Note: the PDK is modified. The flow below ran on IHP SG13G2 with a modified .lib file, in which the cells' delays, pin capacitances and power were randomly rescaled. The results are therefore not those of the original IHP SG13G2. The other PDK files (.lef, .gds, wire RC) are unchanged.

**config.mk**
```make
export PLATFORM = ihp-sg13g2
export DESIGN_NAME = io_in_unit
export DESIGN_NICKNAME = d
export VERILOG_FILES = /design/src/rtl/io_pkg.sv /design/src/rtl/word_fifo.sv /design/src/rtl/io_in_unit.sv
export SDC_FILE = /design/constraint.sdc
export NUM_CORES = 1
export LEC_CHECK = 0
export BUFFER_PORTS_ARGS = -buffer_cell sg13g2_buf_1
export CAP_MARGIN = 20
export CORE_MARGIN = 20
export CORE_UTILIZATION = 55
export DETAILED_ROUTE_END_ITERATION = 8
export LIB_FILES = /design/modified/sg13g2_stdcell_typ_1p20V_25C.lib
export PLACE_DENSITY = 0.82
export SLEW_MARGIN = 10
export SYNTH_ARGS = -nofsm -noshare
export SYNTH_HDL_FRONTEND = slang
export SYNTH_SLANG_ARGS = --single-unit
export TNS_END_PERCENT = 1
```
**constraint.sdc**
```tcl
create_clock -name clk -period 1.8 [get_ports clk]
set_clock_uncertainty 0.2 [all_clocks]
set_input_delay 0.36 -clock clk [delete_from_list [all_inputs] [get_ports clk]]
set_output_delay 0.36 -clock clk [all_outputs]
set_load 0.01 [all_outputs]
```
**src/rtl/io_pkg.sv**
```systemverilog
// Shared IO definitions: default input FIFO depth and the 32-bit word type.
package io_pkg;
  localparam int IN_FIFO_DEPTH_DEFAULT = 16;

  typedef logic [31:0] word_t;
endpackage

```
**src/rtl/word_fifo.sv**
```systemverilog
// Synchronous word FIFO with free-running pointers. A push into a full FIFO
// is accepted only when a pop happens on the same edge.
module word_fifo
  import io_pkg::*;
#(
  parameter int DEPTH = IN_FIFO_DEPTH_DEFAULT,
  localparam int AW   = $clog2(DEPTH)
) (
  input  logic        clk,
  input  logic        rst,
  input  logic        push,
  input  word_t       push_data,
  input  logic        pop,
  output word_t       head,
  output logic        full,
  output logic        empty,
  output logic [AW:0] count
);

  word_t         mem [DEPTH];
  logic [AW-1:0] wr_ptr;
  logic [AW-1:0] rd_ptr;
  logic          pop_en;
  logic          wr_en;

  assign empty  = (count == '0);
  assign full   = (count == (AW+1)'(DEPTH));
  assign pop_en = pop & ~empty;
  assign wr_en  = push & (~full | pop_en);
  assign head   = mem[rd_ptr];

  // Storage array; contents need no reset since count gates visibility.
  always_ff @(posedge clk) begin
    if (wr_en) mem[wr_ptr] <= push_data;
  end

  // Pointer and occupancy bookkeeping; pointers wrap naturally at DEPTH.
  always_ff @(posedge clk) begin
    if (rst) begin
      wr_ptr <= '0;
      rd_ptr <= '0;
      count  <= '0;
    end else begin
      if (wr_en)  wr_ptr <= wr_ptr + 1'b1;
      if (pop_en) rd_ptr <= rd_ptr + 1'b1;
      case ({wr_en, pop_en})
        2'b10:   count <= count + 1'b1;
        2'b01:   count <= count - 1'b1;
        default: count <= count;
      endcase
    end
  end

endmodule

```
**src/rtl/io_in_unit.sv**
```systemverilog
// UART-byte to 32-bit word input unit: assembles little-endian words, queues
// them, and serves 'in' instructions, stalling decode while no word is ready.
module io_in_unit
  import io_pkg::*;
#(
  parameter int DEPTH = IN_FIFO_DEPTH_DEFAULT,
  localparam int AW   = $clog2(DEPTH)
) (
  input  logic        clk,
  input  logic        rst,
  input  logic        rx_valid,
  input  logic [7:0]  rx_data,
  input  logic        in_issued,
  output word_t       in_data,
  output logic        in_stall,
  output logic        overflow,
  output logic [AW:0] level
);

  logic [1:0] byte_cnt;
  word_t      partial;
  logic       pending;
  logic       req;
  logic       do_pop;
  logic       word_done;
  word_t      fifo_head;
  logic       fifo_full;
  logic       fifo_empty;
  word_t      new_word;

  // A repeated in_issued while pending is the same request, so OR is enough.
  assign req       = in_issued | pending;
  assign do_pop    = req & ~fifo_empty;
  assign in_stall  = req & fifo_empty & ~rst;
  assign word_done = rx_valid & (byte_cnt == 2'd3);
  assign new_word  = {rx_data, partial[23:0]};

  word_fifo #(.DEPTH(DEPTH)) u_fifo (
    .clk       (clk),
    .rst       (rst),
    .push      (word_done),
    .push_data (new_word),
    .pop       (do_pop),
    .head      (fifo_head),
    .full      (fifo_full),
    .empty     (fifo_empty),
    .count     (level)
  );

  // Byte assembler: lane chosen by byte_cnt, partial cleared once a word is done.
  always_ff @(posedge clk) begin
    if (rst) begin
      byte_cnt <= '0;
      partial  <= '0;
    end else if (rx_valid) begin
      byte_cnt <= byte_cnt + 1'b1;
      if (word_done) partial <= '0;
      else           partial[8*byte_cnt +: 8] <= rx_data;
    end
  end

  // Request tracking, output register, and sticky drop flag.
  always_ff @(posedge clk) begin
    if (rst) begin
      pending  <= 1'b0;
      in_data  <= '0;
      overflow <= 1'b0;
    end else begin
      if (do_pop) begin
        pending <= 1'b0;
        in_data <= fifo_head;
      end else if (in_issued) begin
        pending <= 1'b1;
      end
      if (word_done & fifo_full & ~do_pop) overflow <= 1'b1;
    end
  end

endmodule

```
**ihp-sg13g2_excerpts/config.mk**
```make
# From ihp-sg13g2/config.mk (excerpt)
# A value set with ?= is a default, which the design's own settings replace.
export DONT_USE_CELLS += \
sg13g2_lgcp_1 \
sg13g2_sighold \
sg13g2_slgcp_1 \
sg13g2_dfrbp_2
export MIN_ROUTING_LAYER    ?= Metal2
export MAX_ROUTING_LAYER    ?= Metal5
```
**ihp-sg13g2_excerpts/tech.lef**
```lef
# From ihp-sg13g2/lef/sg13g2_tech.lef (excerpt)
LAYER Metal1
  TYPE ROUTING ;
  DIRECTION HORIZONTAL ;
  PITCH 0.42 ;
  WIDTH 0.16 ;
END Metal1
LAYER Metal2
  TYPE ROUTING ;
  DIRECTION VERTICAL ;
  PITCH 0.48 ;
  WIDTH 0.20 ;
END Metal2
LAYER Metal3
  TYPE ROUTING ;
  DIRECTION HORIZONTAL ;
  PITCH 0.42 ;
  WIDTH 0.20 ;
END Metal3
LAYER Metal4
  TYPE ROUTING ;
  DIRECTION VERTICAL ;
  PITCH 0.48 ;
  WIDTH 0.20 ;
END Metal4
LAYER Metal5
  TYPE ROUTING ;
  DIRECTION HORIZONTAL ;
  PITCH 0.42 ;
  WIDTH 0.20 ;
END Metal5
# From ihp-sg13g2/lef/sg13g2_stdcell.lef (excerpt)
SITE CoreSite
  CLASS CORE ;
  SIZE 0.48 BY 3.78 ;
END CoreSite
```
**ihp-sg13g2_excerpts/setRC.tcl**
```tcl
# From ihp-sg13g2/setRC.tcl (excerpt)
# kohm/um and pF/um, for estimates until the routed wires are extracted.
set_layer_rc -layer Metal2 -resistance 2.53519E-03 -capacitance 1.69121E-04
set_layer_rc -layer Metal3 -resistance 1.54329E-03 -capacitance 1.82832E-04
set_layer_rc -layer Metal4 -resistance 6.31424E-04 -capacitance 1.66454E-04
set_layer_rc -layer Metal5 -resistance 6.84051E-04 -capacitance 8.57431E-05
set_wire_rc -signal -resistance 2.07259E-03 -capacitance 1.73072E-04
set_wire_rc -clock -resistance 2.48603E-03 -capacitance 1.44812E-04
```
**ihp-sg13g2_excerpts/modified/cells.lib**
```liberty
/* modified .lib: these are not the original PDK's values */
/* Excerpt of the modified library that the flow read. Cells: for some kinds of gate, the type with
   the most instances after synthesis of run 1. It also covers part of the worst setup path after
   synthesis of run 1. Some of that path's arcs have their delay table, with only the index points
   near the path's slews and loads. Where several tables fit an arc's edges, the slowest sets its
   delay; tables that set no delay on this path are left out. The other tables are samples, cut to
   their first index points. Other cells, attributes and tables are omitted. */
/* /design/modified/sg13g2_stdcell_typ_1p20V_25C.lib (modified) */
library (sg13g2_stdcell_typ_1p20V_25C) {
  delay_model : table_lookup;
  capacitive_load_unit (1,pf);
  leakage_power_unit : "1pW";
  time_unit : "1ns";
  voltage_unit : "1V";
  input_threshold_pct_fall : 50;
  input_threshold_pct_rise : 50;
  nom_voltage : 1.2;
  output_threshold_pct_fall : 50;
  output_threshold_pct_rise : 50;
  slew_lower_threshold_pct_fall : 20;
  slew_lower_threshold_pct_rise : 20;
  slew_upper_threshold_pct_fall : 80;
  slew_upper_threshold_pct_rise : 80;
  power_lut_template (POWER_7x7ds1) {
    variable_1 : input_transition_time;
    variable_2 : total_output_net_capacitance;
  }
  lu_table_template (TIMING_DELAY_7x7ds1) {
    variable_1 : input_net_transition;
    variable_2 : total_output_net_capacitance;
  }
  power_lut_template (passive_POWER_7x1ds1) {
    variable_1 : input_transition_time;
  }
  cell (sg13g2_a22oi_1) {
    area : 10.8486;
    cell_leakage_power : 147.197;
    pin (Y) {
      direction : "output";
      function : "!((A1*A2)+(B1*B2))";
      timing () {
        related_pin : "A1";
        timing_sense : negative_unate;
        timing_type : combinational;
        cell_rise (TIMING_DELAY_7x7ds1) {
          index_1 ("0.0186, 0.0966, 0.174");
          index_2 ("0.001, 0.0234");
          values ( \
            "0.0724609, 0.248637", \
            "0.109918, 0.293267", \
            "0.132192, 0.330416" \
          );
        }
      }
    }
    pin (A1) {
      direction : "input";
      capacitance : 0.00434505;
      rise_capacitance : 0.0043128;
      fall_capacitance : 0.00437731;
    }
    pin (A2) {
      direction : "input";
      capacitance : 0.00433397;
      rise_capacitance : 0.00440588;
      fall_capacitance : 0.00426206;
    }
    pin (B1) {
      direction : "input";
      capacitance : 0.00425302;
      rise_capacitance : 0.00444507;
      fall_capacitance : 0.00406098;
    }
    pin (B2) {
      direction : "input";
      capacitance : 0.00422155;
      rise_capacitance : 0.00431031;
      fall_capacitance : 0.0041328;
    }
  }
  cell (sg13g2_and2_1) {
    area : 9.072;
    cell_leakage_power : 154.123;
    pin (X) {
      direction : "output";
      function : "(A*B)";
    }
    pin (A) {
      direction : "input";
      capacitance : 0.00254256;
      rise_capacitance : 0.00254437;
      fall_capacitance : 0.00254074;
    }
    pin (B) {
      direction : "input";
      capacitance : 0.00253612;
      rise_capacitance : 0.0025895;
      fall_capacitance : 0.00248274;
    }
  }
  cell (sg13g2_and3_1) {
    area : 12.7008;
    pin (X) {
      direction : "output";
      function : "(A*B*C)";
      timing () {
        related_pin : "C";
        timing_sense : positive_unate;
        timing_type : combinational;
        cell_fall (TIMING_DELAY_7x7ds1) {
          index_1 ("0.0186, 0.0966");
          index_2 ("0.001, 0.0234, 0.039");
          values ( \
            "0.0739635, 0.136755, 0.174589", \
            "0.11513, 0.17869, 0.216671" \
          );
        }
      }
    }
    pin (A) {
      direction : "input";
      capacitance : 0.00253572;
      rise_capacitance : 0.0025286;
      fall_capacitance : 0.00254283;
    }
    pin (B) {
      direction : "input";
      capacitance : 0.00251441;
      rise_capacitance : 0.00255653;
      fall_capacitance : 0.00247229;
    }
    pin (C) {
      direction : "input";
      capacitance : 0.00252248;
      rise_capacitance : 0.00257661;
      fall_capacitance : 0.00246835;
    }
  }
  cell (sg13g2_buf_1) {
    area : 7.2576;
    cell_leakage_power : 111.42;
    pin (X) {
      direction : "output";
      function : "A";
    }
    pin (A) {
      direction : "input";
      capacitance : 0.00255763;
      rise_capacitance : 0.00259078;
      fall_capacitance : 0.00252448;
    }
  }
  cell (sg13g2_buf_8) {
    area : 23.5872;
    pin (X) {
      direction : "output";
      function : "A";
      timing () {
        related_pin : "A";
        timing_sense : positive_unate;
        timing_type : combinational;
        cell_fall (TIMING_DELAY_7x7ds1) {
          index_1 ("0.0186, 0.0966, 0.174, 0.3294");
          index_2 ("0.001, 0.1872, 0.312");
          values ( \
            "0.0794314, 0.162016, 0.207021", \
            "0.126249, 0.210358, 0.255439", \
            "0.157421, 0.244256, 0.289355", \
            "0.202449, 0.295444, 0.340618" \
          );
        }
      }
    }
    pin (A) {
      direction : "input";
      capacitance : 0.00967933;
      rise_capacitance : 0.009841;
      fall_capacitance : 0.00951767;
    }
  }
  cell (sg13g2_dfrbpq_1) {
    area : 48.9888;
    cell_leakage_power : 326.73;
    pin (Q) {
      direction : "output";
      function : "IQ";
      timing () {
        related_pin : "CLK";
        timing_sense : non_unate;
        timing_type : rising_edge;
        cell_rise (TIMING_DELAY_7x7ds1) {
          index_1 ("0.0186, 0.0966");
          index_2 ("0.001, 0.0234, 0.039");
          values ( \
            "0.2204, 0.312394, 0.37347", \
            "0.273375, 0.36618, 0.427419" \
          );
        }
      }
    }
    pin (CLK) {
      direction : "input";
      capacitance : 0.00368367;
      rise_capacitance : 0.00394924;
      fall_capacitance : 0.00337385;
      internal_power () {
        rise_power (passive_POWER_7x1ds1) {
          index_1 ("0.0186, 0.0966, 0.174");
          values ( \
            "0.0148027, 0.0142851, 0.0143204" \
          );
        }
      }
    }
    pin (D) {
      direction : "input";
      capacitance : 0.00188809;
      rise_capacitance : 0.00187467;
      fall_capacitance : 0.00190153;
    }
    pin (RESET_B) {
      direction : "input";
      capacitance : 0.00676526;
      rise_capacitance : 0.00677846;
      fall_capacitance : 0.00675425;
    }
    ff (IQ,IQN) {
      clear : "RESET_B'";
      clocked_on : "CLK";
      next_state : "D";
    }
  }
  cell (sg13g2_inv_1) {
    area : 5.4432;
    cell_leakage_power : 71.8236;
    pin (Y) {
      direction : "output";
      function : "!(A)";
      timing () {
        related_pin : "A";
        timing_sense : negative_unate;
        timing_type : combinational;
        cell_rise (TIMING_DELAY_7x7ds1) {
          index_1 ("0.0186, 0.0966, 0.174");
          index_2 ("0.001, 0.0234, 0.039");
          values ( \
            "0.0298188, 0.123101, 0.185799", \
            "0.0577584, 0.1847, 0.249896", \
            "0.071716, 0.233493, 0.306294" \
          );
        }
      }
    }
    pin (A) {
      direction : "input";
      capacitance : 0.00435852;
      rise_capacitance : 0.00443718;
      fall_capacitance : 0.00427988;
    }
  }
  cell (sg13g2_mux2_1) {
    area : 18.144;
    cell_leakage_power : 211.852;
    pin (X) {
      direction : "output";
      function : "(!S*A0)+(S*A1)";
      timing () {
        related_pin : "S";
        timing_sense : negative_unate;
        timing_type : combinational;
        when : "(A0 * !A1)";
        cell_rise (TIMING_DELAY_7x7ds1) {
          index_1 ("0.0186, 0.0966");
          index_2 ("0.001, 0.0234");
          values ( \
            "0.106317, 0.17002", \
            "0.136954, 0.200752" \
          );
        }
      }
      internal_power () {
        related_pin : "S";
        rise_power (POWER_7x7ds1) {
          index_1 ("0.0186, 0.0966, 0.174");
          index_2 ("0.001, 0.0234, 0.039");
          values ( \
            "0.0116183, 0.0121054, 0.0121406", \
            "0.0115014, 0.0119638, 0.0120386", \
            "0.0114614, 0.0118333, 0.0119121" \
          );
        }
      }
    }
    pin (A0) {
      direction : "input";
      capacitance : 0.00417083;
      rise_capacitance : 0.00423451;
      fall_capacitance : 0.00410712;
    }
    pin (A1) {
      direction : "input";
      capacitance : 0.00432692;
      rise_capacitance : 0.00439035;
      fall_capacitance : 0.00426348;
    }
    pin (S) {
      direction : "input";
      capacitance : 0.00757546;
      rise_capacitance : 0.00764488;
      fall_capacitance : 0.00750604;
    }
  }
  cell (sg13g2_nand2_1) {
    area : 7.2576;
    cell_leakage_power : 69.0588;
    pin (Y) {
      direction : "output";
      function : "!(A*B)";
      internal_power () {
        related_pin : "B";
        rise_power (POWER_7x7ds1) {
          index_1 ("0.0186, 0.0966, 0.174");
          index_2 ("0.001, 0.0234, 0.039");
          values ( \
            "0.00164961, 0.00177438, 0.00175351", \
            "0.0015206, 0.00165926, 0.00166365", \
            "0.00161898, 0.00160711, 0.00163849" \
          );
        }
      }
    }
    pin (A) {
      direction : "input";
      capacitance : 0.00383829;
      rise_capacitance : 0.00389376;
      fall_capacitance : 0.00378281;
    }
    pin (B) {
      direction : "input";
      capacitance : 0.0039609;
      rise_capacitance : 0.00411772;
      fall_capacitance : 0.00380407;
    }
  }
  cell (sg13g2_nand3_1) {
    area : 9.072;
    pin (Y) {
      direction : "output";
      function : "!(A*B*C)";
      timing () {
        related_pin : "C";
        timing_sense : negative_unate;
        timing_type : combinational;
        cell_fall (TIMING_DELAY_7x7ds1) {
          index_1 ("0.0186, 0.0966, 0.174");
          index_2 ("0.001, 0.0234, 0.039");
          values ( \
            "0.0622947, 0.209839, 0.311133", \
            "0.0903533, 0.243902, 0.345738", \
            "0.108879, 0.272699, 0.375878" \
          );
        }
      }
    }
    pin (A) {
      direction : "input";
      capacitance : 0.00383009;
      rise_capacitance : 0.00387793;
      fall_capacitance : 0.00378225;
    }
    pin (B) {
      direction : "input";
      capacitance : 0.00400262;
      rise_capacitance : 0.00414283;
      fall_capacitance : 0.00386241;
    }
    pin (C) {
      direction : "input";
      capacitance : 0.0039623;
      rise_capacitance : 0.00412333;
      fall_capacitance : 0.00380126;
    }
  }
  cell (sg13g2_nor2_1) {
    area : 7.2576;
    cell_leakage_power : 75.4604;
    pin (Y) {
      direction : "output";
      function : "!(A+B)";
      timing () {
        related_pin : "B";
        timing_sense : negative_unate;
        timing_type : combinational;
        cell_fall (TIMING_DELAY_7x7ds1) {
          index_1 ("0.0186, 0.0966");
          index_2 ("0.001, 0.0234, 0.039");
          values ( \
            "0.0247907, 0.0833269, 0.122278", \
            "0.048812, 0.135353, 0.177626" \
          );
        }
      }
    }
    pin (A) {
      direction : "input";
      capacitance : 0.0031319;
      rise_capacitance : 0.00310255;
      fall_capacitance : 0.00316126;
    }
    pin (B) {
      direction : "input";
      capacitance : 0.00300663;
      rise_capacitance : 0.00308255;
      fall_capacitance : 0.0029307;
    }
  }
  cell (sg13g2_o21ai_1) {
    area : 9.072;
    cell_leakage_power : 124.107;
    pin (Y) {
      direction : "output";
      function : "!((A1+A2)*B1)";
      timing () {
        related_pin : "A1";
        timing_sense : negative_unate;
        timing_type : combinational;
        cell_rise (TIMING_DELAY_7x7ds1) {
          index_1 ("0.0186, 0.0966");
          index_2 ("0.001, 0.0234");
          values ( \
            "0.090236, 0.301896", \
            "0.12872, 0.345643" \
          );
        }
      }
    }
    pin (A1) {
      direction : "input";
      capacitance : 0.00333783;
      rise_capacitance : 0.00342954;
      fall_capacitance : 0.00324613;
    }
    pin (A2) {
      direction : "input";
      capacitance : 0.00330719;
      rise_capacitance : 0.00349226;
      fall_capacitance : 0.00312212;
    }
    pin (B1) {
      direction : "input";
      capacitance : 0.00317753;
      rise_capacitance : 0.00326662;
      fall_capacitance : 0.00308844;
    }
  }
  cell (sg13g2_or4_1) {
    area : 14.5152;
    cell_leakage_power : 109.216;
    pin (X) {
      direction : "output";
      function : "(A+B+C+D)";
      timing () {
        related_pin : "A";
        timing_sense : positive_unate;
        timing_type : combinational;
        cell_rise (TIMING_DELAY_7x7ds1) {
          index_1 ("0.0186, 0.0966");
          index_2 ("0.001, 0.0234, 0.039");
          values ( \
            "0.101325, 0.205787, 0.272064", \
            "0.165945, 0.270177, 0.336477" \
          );
        }
      }
    }
    pin (A) {
      direction : "input";
      capacitance : 0.00333833;
      rise_capacitance : 0.00335532;
      fall_capacitance : 0.00332134;
    }
    pin (B) {
      direction : "input";
      capacitance : 0.00322132;
      rise_capacitance : 0.0032666;
      fall_capacitance : 0.00317606;
    }
    pin (C) {
      direction : "input";
      capacitance : 0.00317906;
      rise_capacitance : 0.00324483;
      fall_capacitance : 0.00311331;
    }
    pin (D) {
      direction : "input";
      capacitance : 0.00307315;
      rise_capacitance : 0.00320768;
      fall_capacitance : 0.00293863;
    }
  }
  cell (sg13g2_tiehi) {
    area : 7.2576;
    cell_leakage_power : 78.3892;
    pin (L_HI) {
      direction : "output";
      function : "1";
    }
  }
  cell (sg13g2_xnor2_1) {
    area : 14.5152;
    cell_leakage_power : 188.924;
    pin (Y) {
      direction : "output";
      function : "!(A^B)";
      timing () {
        related_pin : "A";
        timing_sense : non_unate;
        timing_type : combinational;
        cell_rise (TIMING_DELAY_7x7ds1) {
          index_1 ("0.0186, 0.0966, 0.174");
          index_2 ("0.001, 0.0234, 0.039");
          values ( \
            "0.0592917, 0.203192, 0.301218", \
            "0.0893122, 0.238255, 0.336678", \
            "0.107961, 0.26854, 0.367813" \
          );
        }
      }
    }
    pin (A) {
      direction : "input";
      capacitance : 0.00719589;
      rise_capacitance : 0.00723837;
      fall_capacitance : 0.00715341;
    }
    pin (B) {
      direction : "input";
      capacitance : 0.00651304;
      rise_capacitance : 0.0065403;
      fall_capacitance : 0.00648577;
    }
  }
}
```
# results with the modified .lib
# [Word-level counts from Yosys, hierarchy flattened]
# Memory sizes are Yosys's and may differ from the RTL's. A register that Yosys moved wholly into a read port is not among the register bits.
# Cells that the tools add are included.
[totals] register_bits=49 latch_bits=0 mem_bits_rw=512 mem_bits_ro=0 input_bits=12 memories=1
[classes] addsub=6 multipliers=0 div=0 magnitude_cmp=0 eq_ne=4 n_shift=2 n_mux=5 bitwise=14 n_reduce_logical=3
[mem_list] name="u_fifo.mem" words=16 width=32 rd=1 rd_ports_with_merged_regs=1 wr=1 line="word_fifo.sv:20" rtl="word_t mem [DEPTH];"
[op_table] op="$neg 5->34" n=1
[op_table] op="$shift 8x34->32 const A" n=1
[op_table] op="$shiftx 8x34->32" n=1
[op_table] op="$bwmux 32" n=1
[op_table] op="$mux 32" n=1
[op_table] op="$pmux 5 s2" n=1
[op_table] op="$add 4x1->4 const B" n=2
[op_table] op="$and 1x1->1" n=8
[op_table] op="$add 5x1->5 const B" n=1
[op_table] op="$eq 5x5->1 const B" n=1
[op_table] op="$logic_not 5->1" n=1
[op_table] op="$sub 5x1->5 const B" n=1
[op_table] op="$eq 2x2->1 const B" n=2
[op_table] op="$not 1->1" n=4
[op_table] op="$add 2x1->2 const B" n=1
[op_table] op="$eq 2x1->1 const B" n=1
[op_table] op="$mux 1" n=2
[op_table] op="$or 1x1->1" n=2
[op_table] op="$reduce_bool 2->1" n=1
[op_table] op="$reduce_or 2->1" n=1

# [Depth between registers and ports, before layout]
# Gate-level depths: netlist of run 1.
[logic_depth] depth_word=8 ltp_mapped=10 ltp_nobuf=5

# [Hierarchy]
# Synthesis of run 1 repeated with hierarchy kept, for this count alone.
[unflattened] cells_unflattened=1781 area_unflattened_um2=50342.0
[modules_own_cells] module="word_fifo" instances=1 cells_each=1491 area_per_inst_um2=45057.0 seq_area_each_um2=25915.1
[modules_own_cells] module="io_in_unit" instances=1 cells_each=290 area_per_inst_um2=5285.0 seq_area_each_um2=2939.3

# [Least setup slack after synthesis of run 1]
# OpenSTA, ideal clock, no wires.
[synth_path] path_type="input port to flip-flop" start="in in_issued" end="mem u_fifo.mem[15][24] (netlist name)" setup_time_ns=0.166 arrival_time_ns=1.527 slack_ns=-0.093 path_stages=10 path_buffers=5 cell_sequence="nor2_1 > buf_4 > and3_1 > buf_8 > nor4_2 > buf_4 > nand3_1 > buf_8 > buf_16 > mux2_1"
[synth_via] elab_chain_cells=7
[synth_lines] element="start, declared" line="io_in_unit.sv:13" rtl="input logic in_issued,"
[synth_lines] element="$or 1x1->1" line="io_in_unit.sv:32" rtl="assign req = in_issued | pending;"
[synth_lines] element="$and 1x1->1" line="io_in_unit.sv:33" rtl="assign do_pop = req & ~fifo_empty;"
[synth_lines] element="$and 1x1->1" line="word_fifo.sv:28" rtl="assign pop_en = pop & ~empty;"
[synth_lines] element="$or 1x1->1" line="word_fifo.sv:29" rtl="assign wr_en = push & (~full | pop_en);"
[synth_lines] element="$and 1x1->1" line="word_fifo.sv:29"
[synth_lines] element="$mux 1" line="word_fifo.sv:34" rtl="if (wr_en) mem[wr_ptr] <= push_data;"
[synth_lines] element="$mux 1 (not written as such)" line="word_fifo.sv:34"
[synth_lines] element="end, declared" line="word_fifo.sv:20"
# Every way passes these cells.

# [Final worst setup path of run 1]
[layout_path] start="reg u_fifo.count[1]" end="mem u_fifo.mem[15][26] (netlist name)"
[layout_via] elab_chain_cells=8 elab_cells_between_ends=10
[layout_lines] element="start, declared" line="word_fifo.sv:17" rtl="output logic [AW:0] count"
[layout_lines] element="start signal, assigned" line="word_fifo.sv:47" rtl="2'b10: count <= count + 1'b1;"
[layout_lines] element="start signal, assigned" line="word_fifo.sv:48" rtl="2'b01: count <= count - 1'b1;"
[layout_lines] element="start signal, assigned" line="word_fifo.sv:49" rtl="default: count <= count;"
[layout_lines] element="$logic_not 5->1" line="word_fifo.sv:26" rtl="assign empty = (count == '0);"
[layout_lines] element="$not 1->1" line="word_fifo.sv:28, io_in_unit.sv:33"
[layout_lines] element="$and 1x1->1" line="io_in_unit.sv:33"
[layout_lines] element="$and 1x1->1" line="word_fifo.sv:28"
[layout_lines] element="$or 1x1->1 *" line="word_fifo.sv:29"
[layout_lines] element="$and 1x1->1 *" line="word_fifo.sv:29"
[layout_lines] element="$mux 1 *" line="word_fifo.sv:34"
[layout_lines] element="$mux 1 (not written as such) *" line="word_fifo.sv:34"
# Every way passes the cells marked *; elsewhere a longest branch is shown, timed or not.

# [Cells and area after synthesis of run 1, for the excerpt's cell types]
[synth_cell_usage] lib_cell="dfrbpq_1" n=585 area_um2=28658.4
[synth_cell_usage] lib_cell="mux2_1" n=580 area_um2=10523.5
[synth_cell_usage] lib_cell="nand2_1" n=97 area_um2=704.0
[synth_cell_usage] lib_cell="buf_1" n=92 area_um2=667.7
[synth_cell_usage] lib_cell="buf_8" n=49 area_um2=1155.8
[synth_cell_usage] lib_cell="a22oi_1" n=43 area_um2=466.5
[synth_cell_usage] lib_cell="nor2_1" n=39 area_um2=283.0
[synth_cell_usage] lib_cell="nand3_1" n=14 area_um2=127.0
[synth_cell_usage] lib_cell="xnor2_1" n=8 area_um2=116.1
[synth_cell_usage] lib_cell="inv_1" n=6 area_um2=32.7
[synth_cell_usage] lib_cell="and2_1" n=4 area_um2=36.3
[synth_cell_usage] lib_cell="o21ai_1" n=3 area_um2=27.2
[synth_cell_usage] lib_cell="and3_1" n=2 area_um2=25.4
[synth_cell_usage] lib_cell="or4_1" n=1 area_um2=14.5
[synth_cell_usage] lib_cell="tiehi" n=1 area_um2=7.3
[synth_cell_usage] lib_cell="types not in the excerpt (16)" n=255 area_um2=6889.3
[synth_cell_usage] lib_cell="total" n=1779 area_um2=49734.7

# [Cell delays on the worst setup path before layout of run 1]
# OpenSTA, ideal clock, no wires.
[synth_launch] path_type="input port to flip-flop" input_arrival_ns=0.3600
[synth_arcs] lib_cell="nor2_1" arc="B to Y" edges="rise to fall" in_slew_ns=0.0000 fanout=1 load_pF=0.0040 arc_delay_ns=0.0260 out_arrival_ns=0.3860
[synth_arcs] lib_cell="buf_4" arc="A to X" edges="fall to fall" in_slew_ns=0.0301 fanout=6 load_pF=0.0248 arc_delay_ns=0.1065 out_arrival_ns=0.4926
[synth_arcs] lib_cell="and3_1" arc="C to X" edges="fall to fall" in_slew_ns=0.0429 fanout=1 load_pF=0.0095 arc_delay_ns=0.1108 out_arrival_ns=0.6033
[synth_arcs] lib_cell="buf_8" arc="A to X" edges="fall to fall" in_slew_ns=0.0446 fanout=7 load_pF=0.0321 arc_delay_ns=0.1089 out_arrival_ns=0.7122
[synth_arcs] lib_cell="nor4_2" arc="D to Y" edges="fall to rise" in_slew_ns=0.0357 fanout=1 load_pF=0.0044 arc_delay_ns=0.0994 out_arrival_ns=0.8117
[synth_arcs] lib_cell="buf_4" arc="A to X" edges="rise to rise" in_slew_ns=0.1151 fanout=6 load_pF=0.0266 arc_delay_ns=0.1776 out_arrival_ns=0.9893
[synth_arcs] lib_cell="nand3_1" arc="C to Y" edges="rise to fall" in_slew_ns=0.0592 fanout=1 load_pF=0.0095 arc_delay_ns=0.1342 out_arrival_ns=1.1235
[synth_arcs] lib_cell="buf_8" arc="A to X" edges="fall to fall" in_slew_ns=0.1190 fanout=5 load_pF=0.0718 arc_delay_ns=0.1676 out_arrival_ns=1.2911
[synth_arcs] lib_cell="buf_16" arc="A to X" edges="fall to fall" in_slew_ns=0.0567 fanout=10 load_pF=0.0751 arc_delay_ns=0.1191 out_arrival_ns=1.4101
[synth_arcs] lib_cell="mux2_1" arc="S to X" edges="fall to rise" in_slew_ns=0.0391 fanout=1 load_pF=0.0019 arc_delay_ns=0.1168 out_arrival_ns=1.5270
[synth_path_end] arrival_time_ns=1.5270 required_ns=1.4336 slack_ns=-0.0934

# results with the modified .lib
==> results of run 1 <==
power groups by stage:
| stage | combinational (uW) | sequential, uW | clock, uW |
|---|---|---|---|
| floorplan | 3400 | 24300 | 0 |
| global placement | 4150 | 24400 | 0 |
| detailed placement | 4190 | 24400 | 0 |
| CTS | 4280 | 24100 | 10900 |
| global route | 4550 | 24100 | 11400 |
| finish | 4350 | 24100 | 10900 |
cell usage after synthesis, types with 2 or more instances:
master / count / area (sq um)
sg13g2_nor2b_1: 4 / 36.29
sg13g2_buf_16: 16 / 725.8
sg13g2_xor2_1: 3 / 43.55
sg13g2_buf_8: 49 / 1156
sg13g2_nor3_1: 6 / 54.43
sg13g2_nor4_2: 5 / 108.9
sg13g2_a22oi_1: 43 / 466.5
sg13g2_o21ai_1: 3 / 27.22
sg13g2_buf_2: 25 / 226.8
sg13g2_nand3b_1: 8 / 101.6
sg13g2_and3_1: 2 / 25.40
sg13g2_a21o_1: 2 / 25.40
sg13g2_mux4_1: 128 / 4877
sg13g2_nand3_1: 14 / 127.0
sg13g2_xnor2_1: 8 / 116.1
sg13g2_nand2_1: 97 / 704.0
sg13g2_buf_4: 27 / 391.9
sg13g2_a21oi_1: 26 / 235.9
sg13g2_dfrbpq_1: 585 / 28660
sg13g2_buf_1: 92 / 667.7
sg13g2_and2_1: 4 / 36.29
sg13g2_mux2_1: 580 / 10520
sg13g2_inv_1: 6 / 32.66
sg13g2_nor2_1: 39 / 283.0
cell usage in the layout (no fill, tap or decap), types with 5 or more instances in the layout:
| cell | n |
|---|---|
| sg13g2_buf_8 | 107 |
| sg13g2_nor4_2 | 5 |
| sg13g2_buf_1 | 182 |
| sg13g2_nand2_1 | 93 |
| sg13g2_dfrbpq_1 | 579 |
| sg13g2_a21oi_1 | 26 |
| sg13g2_nand3_1 | 14 |
| sg13g2_nand3b_1 | 8 |
| sg13g2_xnor2_1 | 8 |
| sg13g2_dfrbpq_2 | 6 |
| sg13g2_a22oi_1 | 43 |
| sg13g2_buf_2 | 59 |
| sg13g2_inv_1 | 6 |
| sg13g2_nor2_1 | 37 |
| sg13g2_mux4_1 | 128 |
| sg13g2_buf_16 | 139 |
| sg13g2_buf_4 | 33 |
| sg13g2_mux2_1 | 580 |
| sg13g2_tiehi | 585 |
metrics by stage:
stage	utilization (%)	power [uW]	worst slack (ns)	cell area, sq um
floorplan	-	27700	-0.05844	54060
global placement	63.75	28510	-0.3961	56480
detailed placement	63.75	28560	-0.4010	56480
CTS	69.62	39320	-0.2856	61680
global route	70.01	40030	-0.4840	62030
finish	70.01	39380	-0.3298	62030
area by class of cell:
| class | instances | share of cell area, % |
|---|---|---|
| Multi-Input combinational cell | 978 | 28.88 |
| Clock buffer | 99 | 7.190 |
| Tie cell | 585 | 6.845 |
| Sequential cell | 585 | 46.22 |
| Timing Repair Buffer | 421 | 10.81 |
| Inverter | 6 | 0.05265 |
path summary, 6_finish.rpt:
check,from,end,slack (ns),depth (start not counted)
min reg2reg,u_fifo.mem[4][8],u_fifo.mem[4][8],0.21,1
max,u_fifo.count[1],u_fifo.mem[15][26],-0.33,8
max reg2reg,u_fifo.count[1],u_fifo.mem[15][26],-0.33,8
min,rx_data[2],u_fifo.mem[14][26],0.14,2
registers in the layout, summed over array words and instances, names as in the netlist:
| name | flops |
|---|---|
| byte_cnt | 2 |
| in_data | 32 |
| u_fifo.rd_ptr | 4 |
| pending | 1 |
| overflow | 1 |
| u_fifo.wr_ptr | 4 |
| u_fifo.count | 5 |
| partial | 24 |
| u_fifo.mem | 512 |
repair_timing:
item / CTS / global route
pin swaps: 10 / 8
setup buffers: 5 / 10
cloned: 0 / 0
resized for setup: 84 / 35
setup endpoints to repair: 561 / 566
hold buffers: 0 / 0
kinds of logic (layout without fill, tap and decap cells):
family,Yosys count,after routing,share of synthesized area (%)
AO/OA/AOI/OAI,75,75,1.547
XOR/XNOR,11,11,0.3210
buffers and inverters,215,526,6.435
flip-flops,585,585,57.62
multiplexers,708,708,30.97
other,1,585,0.01459
AND/OR/NAND/NOR,184,184,3.094
per-layer routing:
| metal | share of wire [%] | wire, um |
|---|---|---|
| Metal5 | 0.018 | 17 |
| Metal2 | 55 | 51150 |
| Metal3 | 43 | 39690 |
| Metal4 | 2.0 | 1887 |
==> out/summary.log, run 1 <==
INFO  outcome        run_status=complete, but fails checks
INFO  outcome        violations=fanout limit, setup timing
INFO  yosys          post_synthesis_cells=1,779
INFO  pwr            power_report.internal_total=32,880uW
INFO  global_routing grt_pass1_wl=138.0mm
INFO  timing         final-setup-viol-count=546
INFO  critical_path  critical_path.endpoint_type=flop
INFO  global_routing grt_util_metal4=0.1271%
INFO  floorplanning  floorplan.io_pins=51
INFO  global_routing grt_usage=10.20%
INFO  clocking       clock_transition_at_the_registers_of_the_reported_paths=0.03ns
INFO  pwr            sw_frac_of_total=16.48%
INFO  floorplanning  die_height=340.7um
INFO  critical_path  crit_path_cell_trace=nor4_2 > buf_2 > and3_2 > nor4_2 > nand3_1 > buf_2 > buf_4 > mux2_1
INFO  yosys          syn_area_per_cell=27.96squm
INFO  critical_path  critical_path.n_buffers_inverters=3
INFO  timing         fanout_violations=1
INFO  finish         final_cells=2,674
INFO  critical_path  worst_ep_arrival_time=2.22ns
INFO  pwr            sequentialPowerShare=61.3%
INFO  critical_path  critical_path.max_fanout=5
INFO  clocking       tritoncts_clock_tree=built
INFO  global_routing globalRouteOverflowTotal=0
INFO  timing         final_hold_vios=0
INFO  drt            drtAntennaViolNets=0
INFO  finish         layout-area-overhead-vs-synth=24.71%
INFO  worst_hold_path hold_path.class=input pin to flop
INFO  pwr            comb_power_share=11.1%
INFO  floorplanning  floorplan.die_area=116,100squm
INFO  drt            viasPerCell=6.110
INFO  flow_run       maxCapViolations=0
INFO  timing         fin_crit=2.130ns
INFO  critical_path  cp.required=1.89ns
INFO  clocking       numClockSinks=585
INFO  pwr            power.net_switching=6489uW
INFO  placed_design  post-dp-hpwl=65.87mm
INFO  critical_path  path_delay_family=simple AND/OR/NAND/NOR gates
INFO  critical_path  cp_slowest_cell=sg13g2_nor4_2
INFO  floorplanning  floorplan.rows=78
INFO  finish         multi_input_area=17,910squm
INFO  finish         ff_latch_area=28,670squm
INFO  critical_path  critical_path.max_stage_delay=0.33ns
INFO  drt            wl=92.75mm
INFO  finish         antenna-diode-count=0
INFO  floorplanning  floorplan.die.width=340.7um
INFO  drt            detailedRoute.firstIterationViolations=917
INFO  timing         fin_setup_tns=-88.01ns
INFO  yosys          yosys_warnings=1
INFO  critical_path  worst-setup-path-type=flop to flop
INFO  global_routing maximum_number_of_pins_on_one_net_before_global_route_repair=17
INFO  clocking       tritoncts.num_buffers=91
INFO  timing         min_period_over_period=118.3%
INFO  clocking       cts-htree-levels=4
INFO  global_routing grt_use_metal3=15.90%
INFO  placed_design  gpl.final_weighted_congestion=0.4751
INFO  placed_design  numPlacedInstances=2,561
INFO  yosys          cell_area_after_synthesis=49,740squm
INFO  pwr            clock_power_share=27.7%
INFO  floorplanning  core=88,590squm
INFO  pwr            power.leakage=2.619uW
INFO  finish         design.final.nets=2,680
INFO  yosys          ys_seq_elements=585
INFO  floorplanning  initial_core_util=56.14%
INFO  global_routing grt.busiest_layer=Metal2
INFO  finish         layout.filler_cells=3,318
INFO  floorplanning  tapCellCount=0
INFO  drt            tritonroute_pass_1_iters=5
INFO  timing         timing.final.max_slew_violations=0
INFO  yosys          primary_ff_master_synth=sg13g2_dfrbpq_1
INFO  critical_path  worst_setup_path_start_kind=flop
INFO  timing         worst_slew_pin_slew=0.4570ns
INFO  finish         final_layout_size_suffix_gt1_share=13.54%
INFO  drt            route.detailed.wl_per_inst=34.69um
INFO  yosys          synthDistinctLibCells=31
INFO  clocking       cts.root.buffer_cell=sg13g2_buf_16
INFO  clocking       cts.path.max_buffers=3
INFO  timing         hold_ws=0.1446ns
INFO  global_routing grt_util_metal2=25.76%
INFO  pwr            cellPowerDensity=634.8nW/um^2
INFO  yosys          ys_seq_area_share=57.62%
INFO  drt            route.detailed.drc=0
INFO  timing         maxSlewHeadroom=81.77%
INFO  global_routing grt_pass1_vias=17,433
INFO  timing         grt_setup_unrepaired=true
INFO  global_routing antenna_violations_before_repair=0
INFO  timing         fmax=469.5MHz
INFO  pwr            max-vdd-ir-drop=20.88mV
INFO  placed_design  placement.io_buffers=50
INFO  timing         final_critical_path_setup_slack=-0.3298ns
INFO  drt            routed-via-count=16,338
INFO  clocking       worst_skew_pair.late_latency=0.46ns
Note: power is estimated with default switching activity, not from simulation.
==> inputs of run 2 (changes only) <==
- CORE_UTILIZATION: 55 -> 61
- PLACE_DENSITY: 0.82 -> 0.86
- clock period: 1.8 -> 2.3 ns (I/O delays scaled with it)
# results with the modified .lib
==> run 2 against run 1 <==
- register-to-register slack improved by 0.45 ns
- first-iteration DRC count is 8.0% lower
- global-route usage up 0.90 points
- highest routed layer unchanged
- critical endpoint is now in_data[0]
- fmax is 2.3% lower
- clock-buffer cell count unchanged
- the flow finishes with violations (fanout limit)
==> out/summary.log, run 2 (synthesized netlist as in run 1, its figures left out) <==
INFO  pwr            total_power=30,480uW [-23%]
INFO  drt            wl=90.80mm [-2.1%]
INFO  critical_path  crit_path_frequent_cell=sg13g2_buf_2
INFO  critical_path  critical_path.max_fanout=8 [+3]
INFO  drt            route.detailed.wl_per_inst=35.16um [+1.4%]
INFO  pwr            clock_power_share=27.9% [+0.2 points]
INFO  outcome        violations=fanout limit
INFO  drt            viasPerCell=6.283 [+2.8%]
INFO  worst_hold_path hold_path.class=flop to flop
INFO  floorplanning  floorplan.die_area=106,000squm [-8.7%]
INFO  critical_path  crit_path_cell_trace=nor2_1 > a21o_1 > nor3_1 > buf_2 > buf_2 > a22oi_1 > nand2_1
INFO  pwr            power.net_switching=4981uW [-23%]
INFO  finish         number_of_flip_flops_in_the_largest_register=512 [unchanged]
INFO  pwr            power.leakage=2.053uW [-22%]
INFO  clocking       numClockSinks=585 [unchanged]
INFO  outcome        run_status=complete, but fails checks
INFO  clocking       tritoncts.num_buffers=91 [unchanged]
INFO  critical_path  cp.required=2.37ns [+0.48 ns]
INFO  clocking       cts.root.buffer_cell=sg13g2_buf_16
INFO  timing         final_critical_path_setup_slack=0.1201ns [+0.4500 ns]
INFO  placed_design  post-dp-hpwl=64.67mm [-1.8%]
INFO  global_routing grt_usage=11.10% [+0.90 points]
INFO  placed_design  gpl.final_weighted_congestion=0.4733 [-0.38%]
INFO  floorplanning  floorplan.io_pins=51 [unchanged]
INFO  clocking       cts-htree-levels=4 [unchanged]
INFO  floorplanning  initial_core_util=62.36% [+6.2 points]
INFO  timing         final_hold_vios=0 [unchanged]
INFO  critical_path  critical_path.endpoint_type=flop
INFO  clocking       tritoncts_clock_tree=built
INFO  timing         timing.final.max_slew_violations=0 [unchanged]
INFO  critical_path  worst_ep_arrival_time=2.25ns [+0.03 ns]
INFO  timing         maxSlewHeadroom=79.25% [-2.5 points]
INFO  finish         layout.filler_cells=2,793 [-16%]
INFO  finish         final_cells=2,582 [-3.4%]
INFO  global_routing antenna_violations_before_repair=0 [unchanged]
INFO  floorplanning  floorplan.rows=74 [-5.1%]
INFO  finish         most-common-layout-cells=sg13g2_tiehi (585), sg13g2_dfrbpq_1 (583), sg13g2_mux2_1 (580)
INFO  timing         hold_ws=0.2142ns [+0.06964 ns]
INFO  floorplanning  core=79,750squm [-10%]
INFO  flow_run       maxCapViolations=0 [unchanged]
INFO  pwr            sw_frac_of_total=16.34% [-0.14 points]
INFO  critical_path  ff2ff_setup_slack=0.12ns [+0.45 ns]
INFO  pwr            sequentialPowerShare=62.0% [+0.7 points]
INFO  finish         regMostFlops=u_fifo.mem
INFO  drt            routed-via-count=16,223 [-0.70%]
INFO  placed_design  dpl_worst_slack=-0.1773ns [+0.2237 ns]
INFO  critical_path  critical_path.max_stage_delay=0.38ns [+0.05 ns]
INFO  timing         fanout_violations=1 [unchanged]
INFO  clocking       worst_skew_pair.late_latency=0.45ns [about the same]
INFO  floorplanning  floorplan.die.width=325.5um [-4.5%]
INFO  clocking       cts.path.max_buffers=3 [unchanged]
INFO  finish         utilization=74.13% [+4.1 points]
INFO  timing         fmax=458.7MHz [-2.3%]
INFO  floorplanning  tapCellCount=0 [unchanged]
INFO  global_routing grt_pass1_wl=137.9mm [about the same]
INFO  pwr            power_report.internal_total=25,500uW [-22%]
INFO  clocking       number_of_hold_repair_buffers_added_at_the_cts_stage=0 [unchanged]
INFO  pwr            max-vdd-ir-drop=11.85mV [-43%]
INFO  timing         final-setup-viol-count=0 [-100%]
INFO  placed_design  placement.io_buffers=50 [unchanged]
INFO  pwr            comb_power_share=10.1% [-1.0 points]
INFO  timing         grt_setup_unrepaired=false
INFO  finish         mostFrequentLayoutCell=sg13g2_tiehi
INFO  finish         antenna-diode-count=0 [unchanged]
INFO  critical_path  worst_setup_path_start_kind=flop
INFO  timing         fin_crit=2.180ns [+0.05003 ns]
INFO  finish         design.final.nets=2,588 [-3.4%]
INFO  floorplanning  die_height=325.5um [-4.5%]
INFO  drt            tritonroute_pass_1_iters=5 [unchanged]
INFO  finish         final_layout_size_suffix_gt1_share=10.34% [-3.2 points]
INFO  drt            drtAntennaViolNets=0 [unchanged]
INFO  pwr            cellPowerDensity=515.7nW/um^2 [-19%]
INFO  timing         worst_slew_pin_slew=0.5204ns [+0.06338 ns]
INFO  drt            detailedRoute.firstIterationViolations=844 [-8.0%]
INFO  critical_path  worst-setup-path-type=flop to flop
INFO  clocking       clock_transition_at_the_registers_of_the_reported_paths=0.03ns [about the same]
INFO  finish         layout-area-overhead-vs-synth=18.86%
INFO  global_routing maximum_number_of_pins_on_one_net_before_global_route_repair=17 [unchanged]
INFO  timing         min_period_over_period=94.78% [-24 points]
INFO  drt            route.detailed.drc=0 [unchanged]
INFO  global_routing globalRouteOverflowTotal=0 [unchanged]
INFO  placed_design  numPlacedInstances=2,480 [-3.2%]
INFO  global_routing grt_pass1_vias=17,409 [-0.14%]
INFO  finish         layout_top_registers=u_fifo.mem: 512 flops, in_data: 32 flops, partial: 24 flops
INFO  critical_path  cp_slowest_cell=sg13g2_dfrbpq_1
run 2: layer usage:
metal	part of all wire [%]	wire length [um]	GRT usage (%)	up-vias
Metal4	2.5	2260	0.3310	5
Metal2	56	51220	28.95	7841
Metal5	0.065	59	0	-
Metal3	41	37250	16.43	294
Metal1	-	-	-	8083
run 2: critical path, delay by kind of cell, from the launching register on:
kind	cells	cell delay, ns
buffers and inverters	2	0.54
DFF	1	0.38
AOI/OAI and AO/OA	2	0.44
and+or+nand+nor	3	0.45
run 2: timing repair:
action	in CTS	in global routing
endpoints found under the setup margin	0	161
gates resized for setup	0	3
setup buffers	0	3
run 2: worst paths after layout:
kind	from	end	cells after the start
worst min-delay path	u_fifo.mem[5][10]	u_fifo.mem[5][10]	1
worst max register to register	u_fifo.count[4]	in_data[0]	7
worst min register to register	u_fifo.mem[5][10]	u_fifo.mem[5][10]	1
worst max-delay path	u_fifo.count[4]	in_data[0]	7
run 2: area by class of cell:
class | count | area (sq um) | area share [%]
clock buffers | 99 | 4460 | 7.544
inverters | 6 | 32.66 | 0.05524
multi-input cells | 978 | 17870 | 30.23
flip-flops and latches | 585 | 28660 | 48.48
tie cells | 585 | 4246 | 7.182
repair buffers | 329 | 3848 | 6.510
run 2: through the flow:
stage               setup TNS (ns)  area [sq um]
floorplan                        0         53970
global placement            -11.60         54620
detailed placement          -26.51         54620
CTS                              0         59080
global route                     0         59120
finish                           0         59120
run 2: power by group through the flow:
stage	clock [uW]	sequential, uW	combinational, uW
floorplan	0	19000	2650
CTS	8520	18900	3050
global route	8870	18900	3210
finish	8510	18900	3080
detailed placement	0	19100	3020
global placement	0	19100	2990
==> inputs of run 3 (changes only) <==
- CORE_UTILIZATION: 61 -> 35
- PLACE_DENSITY: 0.86 -> 0.55
# results with the modified .lib
==> run 3 against run 2 <==
- routed wire length is 1.7% higher
- combinational power is 2% higher
- setup slack better by 0.030 ns
- final cell count is 1.2% higher
- die area is 64% higher
- power is 0.29% higher
- utilization is 32 points lower
- largest cell class unchanged
- the flow still finishes with violations (fanout limit)
- first-iteration DRC count is 41% lower
- clock power is 0.8% higher
- critical path depth is 1 higher
==> out/summary.log, run 3 (synthesized netlist as in run 1, its figures left out) <==
INFO  global_routing grt_usage=6.966% [-4.1 points]
INFO  pwr            comb_power_share=10.2% [about the same]
INFO  finish         antenna-diode-count=0 [unchanged]
INFO  clocking       tritoncts.num_buffers=91 [unchanged]
INFO  timing         final_hold_vios=0 [unchanged]
INFO  finish         layout.filler_cells=7,960 [+180%]
INFO  global_routing grt_pass1_vias=17,307 [-0.59%]
INFO  pwr            power.net_switching=5046uW [+1.3%]
INFO  drt            route.detailed.wl_per_inst=35.32um [+0.45%]
INFO  timing         min_period_over_period=93.48% [-1.3 points]
INFO  global_routing grt.busiest_layer=Metal2
INFO  finish         multi_input_area=17,890squm [+0.13%]
INFO  finish         ff_latch_area=28,660squm [about the same]
INFO  clocking       worst_skew_pair.late_latency=0.46ns [about the same]
INFO  pwr            sequentialPowerShare=61.7% [-0.3 points]
INFO  drt            detailedRoute.firstIterationViolations=497 [-41%]
INFO  critical_path  critical_path.endpoint_type=flop
INFO  timing         maxSlewHeadroom=74.48% [-4.8 points]
INFO  pwr            cellPowerDensity=512.0nW/um^2 [-0.72%]
INFO  placed_design  numPlacedInstances=2,513 [+1.3%]
INFO  flow_run       maxCapViolations=0 [unchanged]
INFO  finish         layout-area-overhead-vs-synth=20.08%
INFO  global_routing grt_util_metal2=16.31% [-13 points]
INFO  drt            wl=92.33mm [+1.7%]
INFO  clocking       numClockSinks=585 [unchanged]
INFO  critical_path  cp_slowest_cell=sg13g2_and3_1
INFO  floorplanning  floorplan.die_area=173,900squm [+64%]
INFO  pwr            clock_power_share=28.1% [+0.2 points]
INFO  drt            route.detailed.drc=0 [unchanged]
INFO  finish         number_of_flip_flops_in_the_largest_register=512 [unchanged]
INFO  critical_path  critical_path.max_fanout=6 [-2]
INFO  floorplanning  floorplan.rows=99 [+34%]
INFO  drt            routed-via-count=15,257 [-6.0%]
INFO  drt            drtAntennaViolNets=0 [unchanged]
INFO  clocking       clock_transition_at_the_registers_of_the_reported_paths=0.04ns [about the same]
INFO  timing         worst_slew_pin_slew=0.6399ns [+0.1195 ns]
INFO  finish         regMostFlops=u_fifo.mem
INFO  outcome        violations=fanout limit
INFO  finish         most-common-layout-cells=sg13g2_dfrbpq_1 (585), sg13g2_tiehi (585), sg13g2_mux2_1 (580)
INFO  clocking       tritoncts_clock_tree=built
INFO  clocking       cts-htree-levels=4 [unchanged]
INFO  global_routing grt_util_metal4=0% [-0.33 points]
INFO  drt            viasPerCell=5.837 [-7.1%]
INFO  floorplanning  tapCellCount=0 [unchanged]
INFO  finish         final_layout_size_suffix_gt1_share=10.79% [+0.45 points]
INFO  critical_path  worst_ep_arrival_time=2.25ns [about the same]
INFO  floorplanning  die_height=417.0um [+28%]
INFO  critical_path  crit_path_frequent_cell=sg13g2_nor4_2
INFO  pwr            total_power=30,570uW [+0.29%]
INFO  global_routing maximum_number_of_pins_on_one_net_before_global_route_repair=17 [unchanged]
INFO  global_routing grt_use_metal3=11.93% [-4.5 points]
INFO  floorplanning  floorplan.die.width=417.0um [+28%]
INFO  clocking       cts.path.max_buffers=3 [unchanged]
INFO  floorplanning  floorplan.io_pins=51 [unchanged]
INFO  finish         final_cells=2,614 [+1.2%]
INFO  timing         fin_crit=2.150ns [-0.02991 ns]
INFO  timing         fmax=465.1MHz [+1.4%]
INFO  clocking       number_of_hold_repair_buffers_added_at_the_cts_stage=0 [unchanged]
INFO  pwr            max-vdd-ir-drop=29.97mV [+150%]
INFO  timing         fanout_violations=1 [unchanged]
INFO  floorplanning  initial_core_util=35.27% [-27 points]
INFO  pwr            power_report.internal_total=25,520uW [about the same]
INFO  critical_path  worst-setup-path-type=flop to flop
INFO  clocking       cts.root.buffer_cell=sg13g2_buf_16
INFO  placed_design  gpl.final_weighted_congestion=0.4664 [-1.5%]
INFO  drt            tritonroute_pass_1_iters=4 [-1]
INFO  outcome        run_status=complete, but fails checks
INFO  placed_design  post-dp-hpwl=68.69mm [+6.2%]
INFO  worst_hold_path hold_path.class=flop to flop
INFO  placed_design  placement.io_buffers=50 [unchanged]
INFO  global_routing antenna_violations_before_repair=0 [unchanged]
INFO  timing         final-setup-viol-count=0 [unchanged]
INFO  finish         design.final.nets=2,620 [+1.2%]
INFO  critical_path  crit_path_cell_trace=nor4_2 > and3_1 > nor4_2 > buf_8 > nand2_1 > buf_4 > buf_1 > mux2_1
INFO  critical_path  critical_path.max_stage_delay=0.32ns [-0.06 ns]
INFO  critical_path  worst_setup_path_start_kind=flop
INFO  global_routing globalRouteOverflowTotal=0 [unchanged]
INFO  global_routing grt_pass1_wl=137.5mm [-0.28%]
INFO  timing         timing.final.max_slew_violations=0 [unchanged]
INFO  pwr            power.leakage=7.064uW [+240%]
INFO  floorplanning  core=141,000squm [+77%]
INFO  finish         layout_top_registers=u_fifo.mem: 512 flops, in_data: 32 flops, partial: 24 flops
INFO  pwr            sw_frac_of_total=16.50% [+0.17 points]
INFO  critical_path  cp.required=2.40ns [+0.03 ns]
INFO  timing         grt_setup_unrepaired=true
-- run 3: changes by cell type in the layout (fill, tap and decap cells not counted), sizes merged --
cell	delta
buf	+32
-- run 3: worst max-delay path: cells and delay by family (launching register included) --
family,cells,cell delay [ns]
AND/OR/NAND/NOR,4,0.76
buffers and inverters,3,0.57
flip-flops,1,0.26
multiplexers,1,0.18
-- run 3: worst paths after layout --
kind | from | end | slack, ns | depth (start not counted)
worst min register to register | u_fifo.mem[14][8] | u_fifo.mem[14][8] | 0.21 | 1
worst max-delay path | u_fifo.count[0] | u_fifo.mem[7][22] | 0.15 | 8
worst min-delay path | u_fifo.mem[14][8] | u_fifo.mem[14][8] | 0.21 | 1
worst max register to register | u_fifo.count[0] | u_fifo.mem[7][22] | 0.15 | 8
-- run 3: cell type report --
type	count	area share [%]
multi-input cells	978	29.96
inverters	6	0.05469
tie cells	585	7.109
clock buffers	99	7.468
flip-flops and latches	585	47.99
repair buffers	361	7.419
-- run 3: power groups by stage --
stage,clock network [uW],registers (uW),logic [uW]
4_1_cts,8680,18900,3140
3_3_place_gp,0,19100,3120
6_report,8580,18900,3130
3_5_place_dp,0,19100,3130
5_1_grt,9040,18900,3320
2_1_floorplan,0,19000,2650
-- run 3: per-stage QoR --
| stage | utilization [%] | instance area (sq um) | hold slack, ns | setup TNS (ns) | worst slack, ns |
|---|---|---|---|---|---|
| after floorplan | - | 53970 | 0.1903 | 0 | 0.3066 |
| after global placement | 39.15 | 55200 | 0.2023 | -10.91 | -0.1209 |
| after detailed placement | 39.15 | 55200 | 0.2031 | -5.659 | -0.09868 |
| after CTS | 42.32 | 59680 | 0.1425 | 0 | 0.005749 |
| after global routing | 42.35 | 59720 | 0.1500 | -0.03518 | -0.03518 |
| final | 42.35 | 59720 | 0.2141 | 0 | 0.1501 |
-- run 3: repair_timing --
item	CTS	global route
endpoints found under the setup margin	1	12
setup buffers	1	1
pin swaps	0	2
gates resized for setup	1	6
-- run 3: per-layer routing --
metal / vias up / wire [um]
Metal2: 7052 / 49200
Metal1: 8134 / -
Metal4: 0 / 444
Metal5: - / 0
Metal3: 71 / 42690
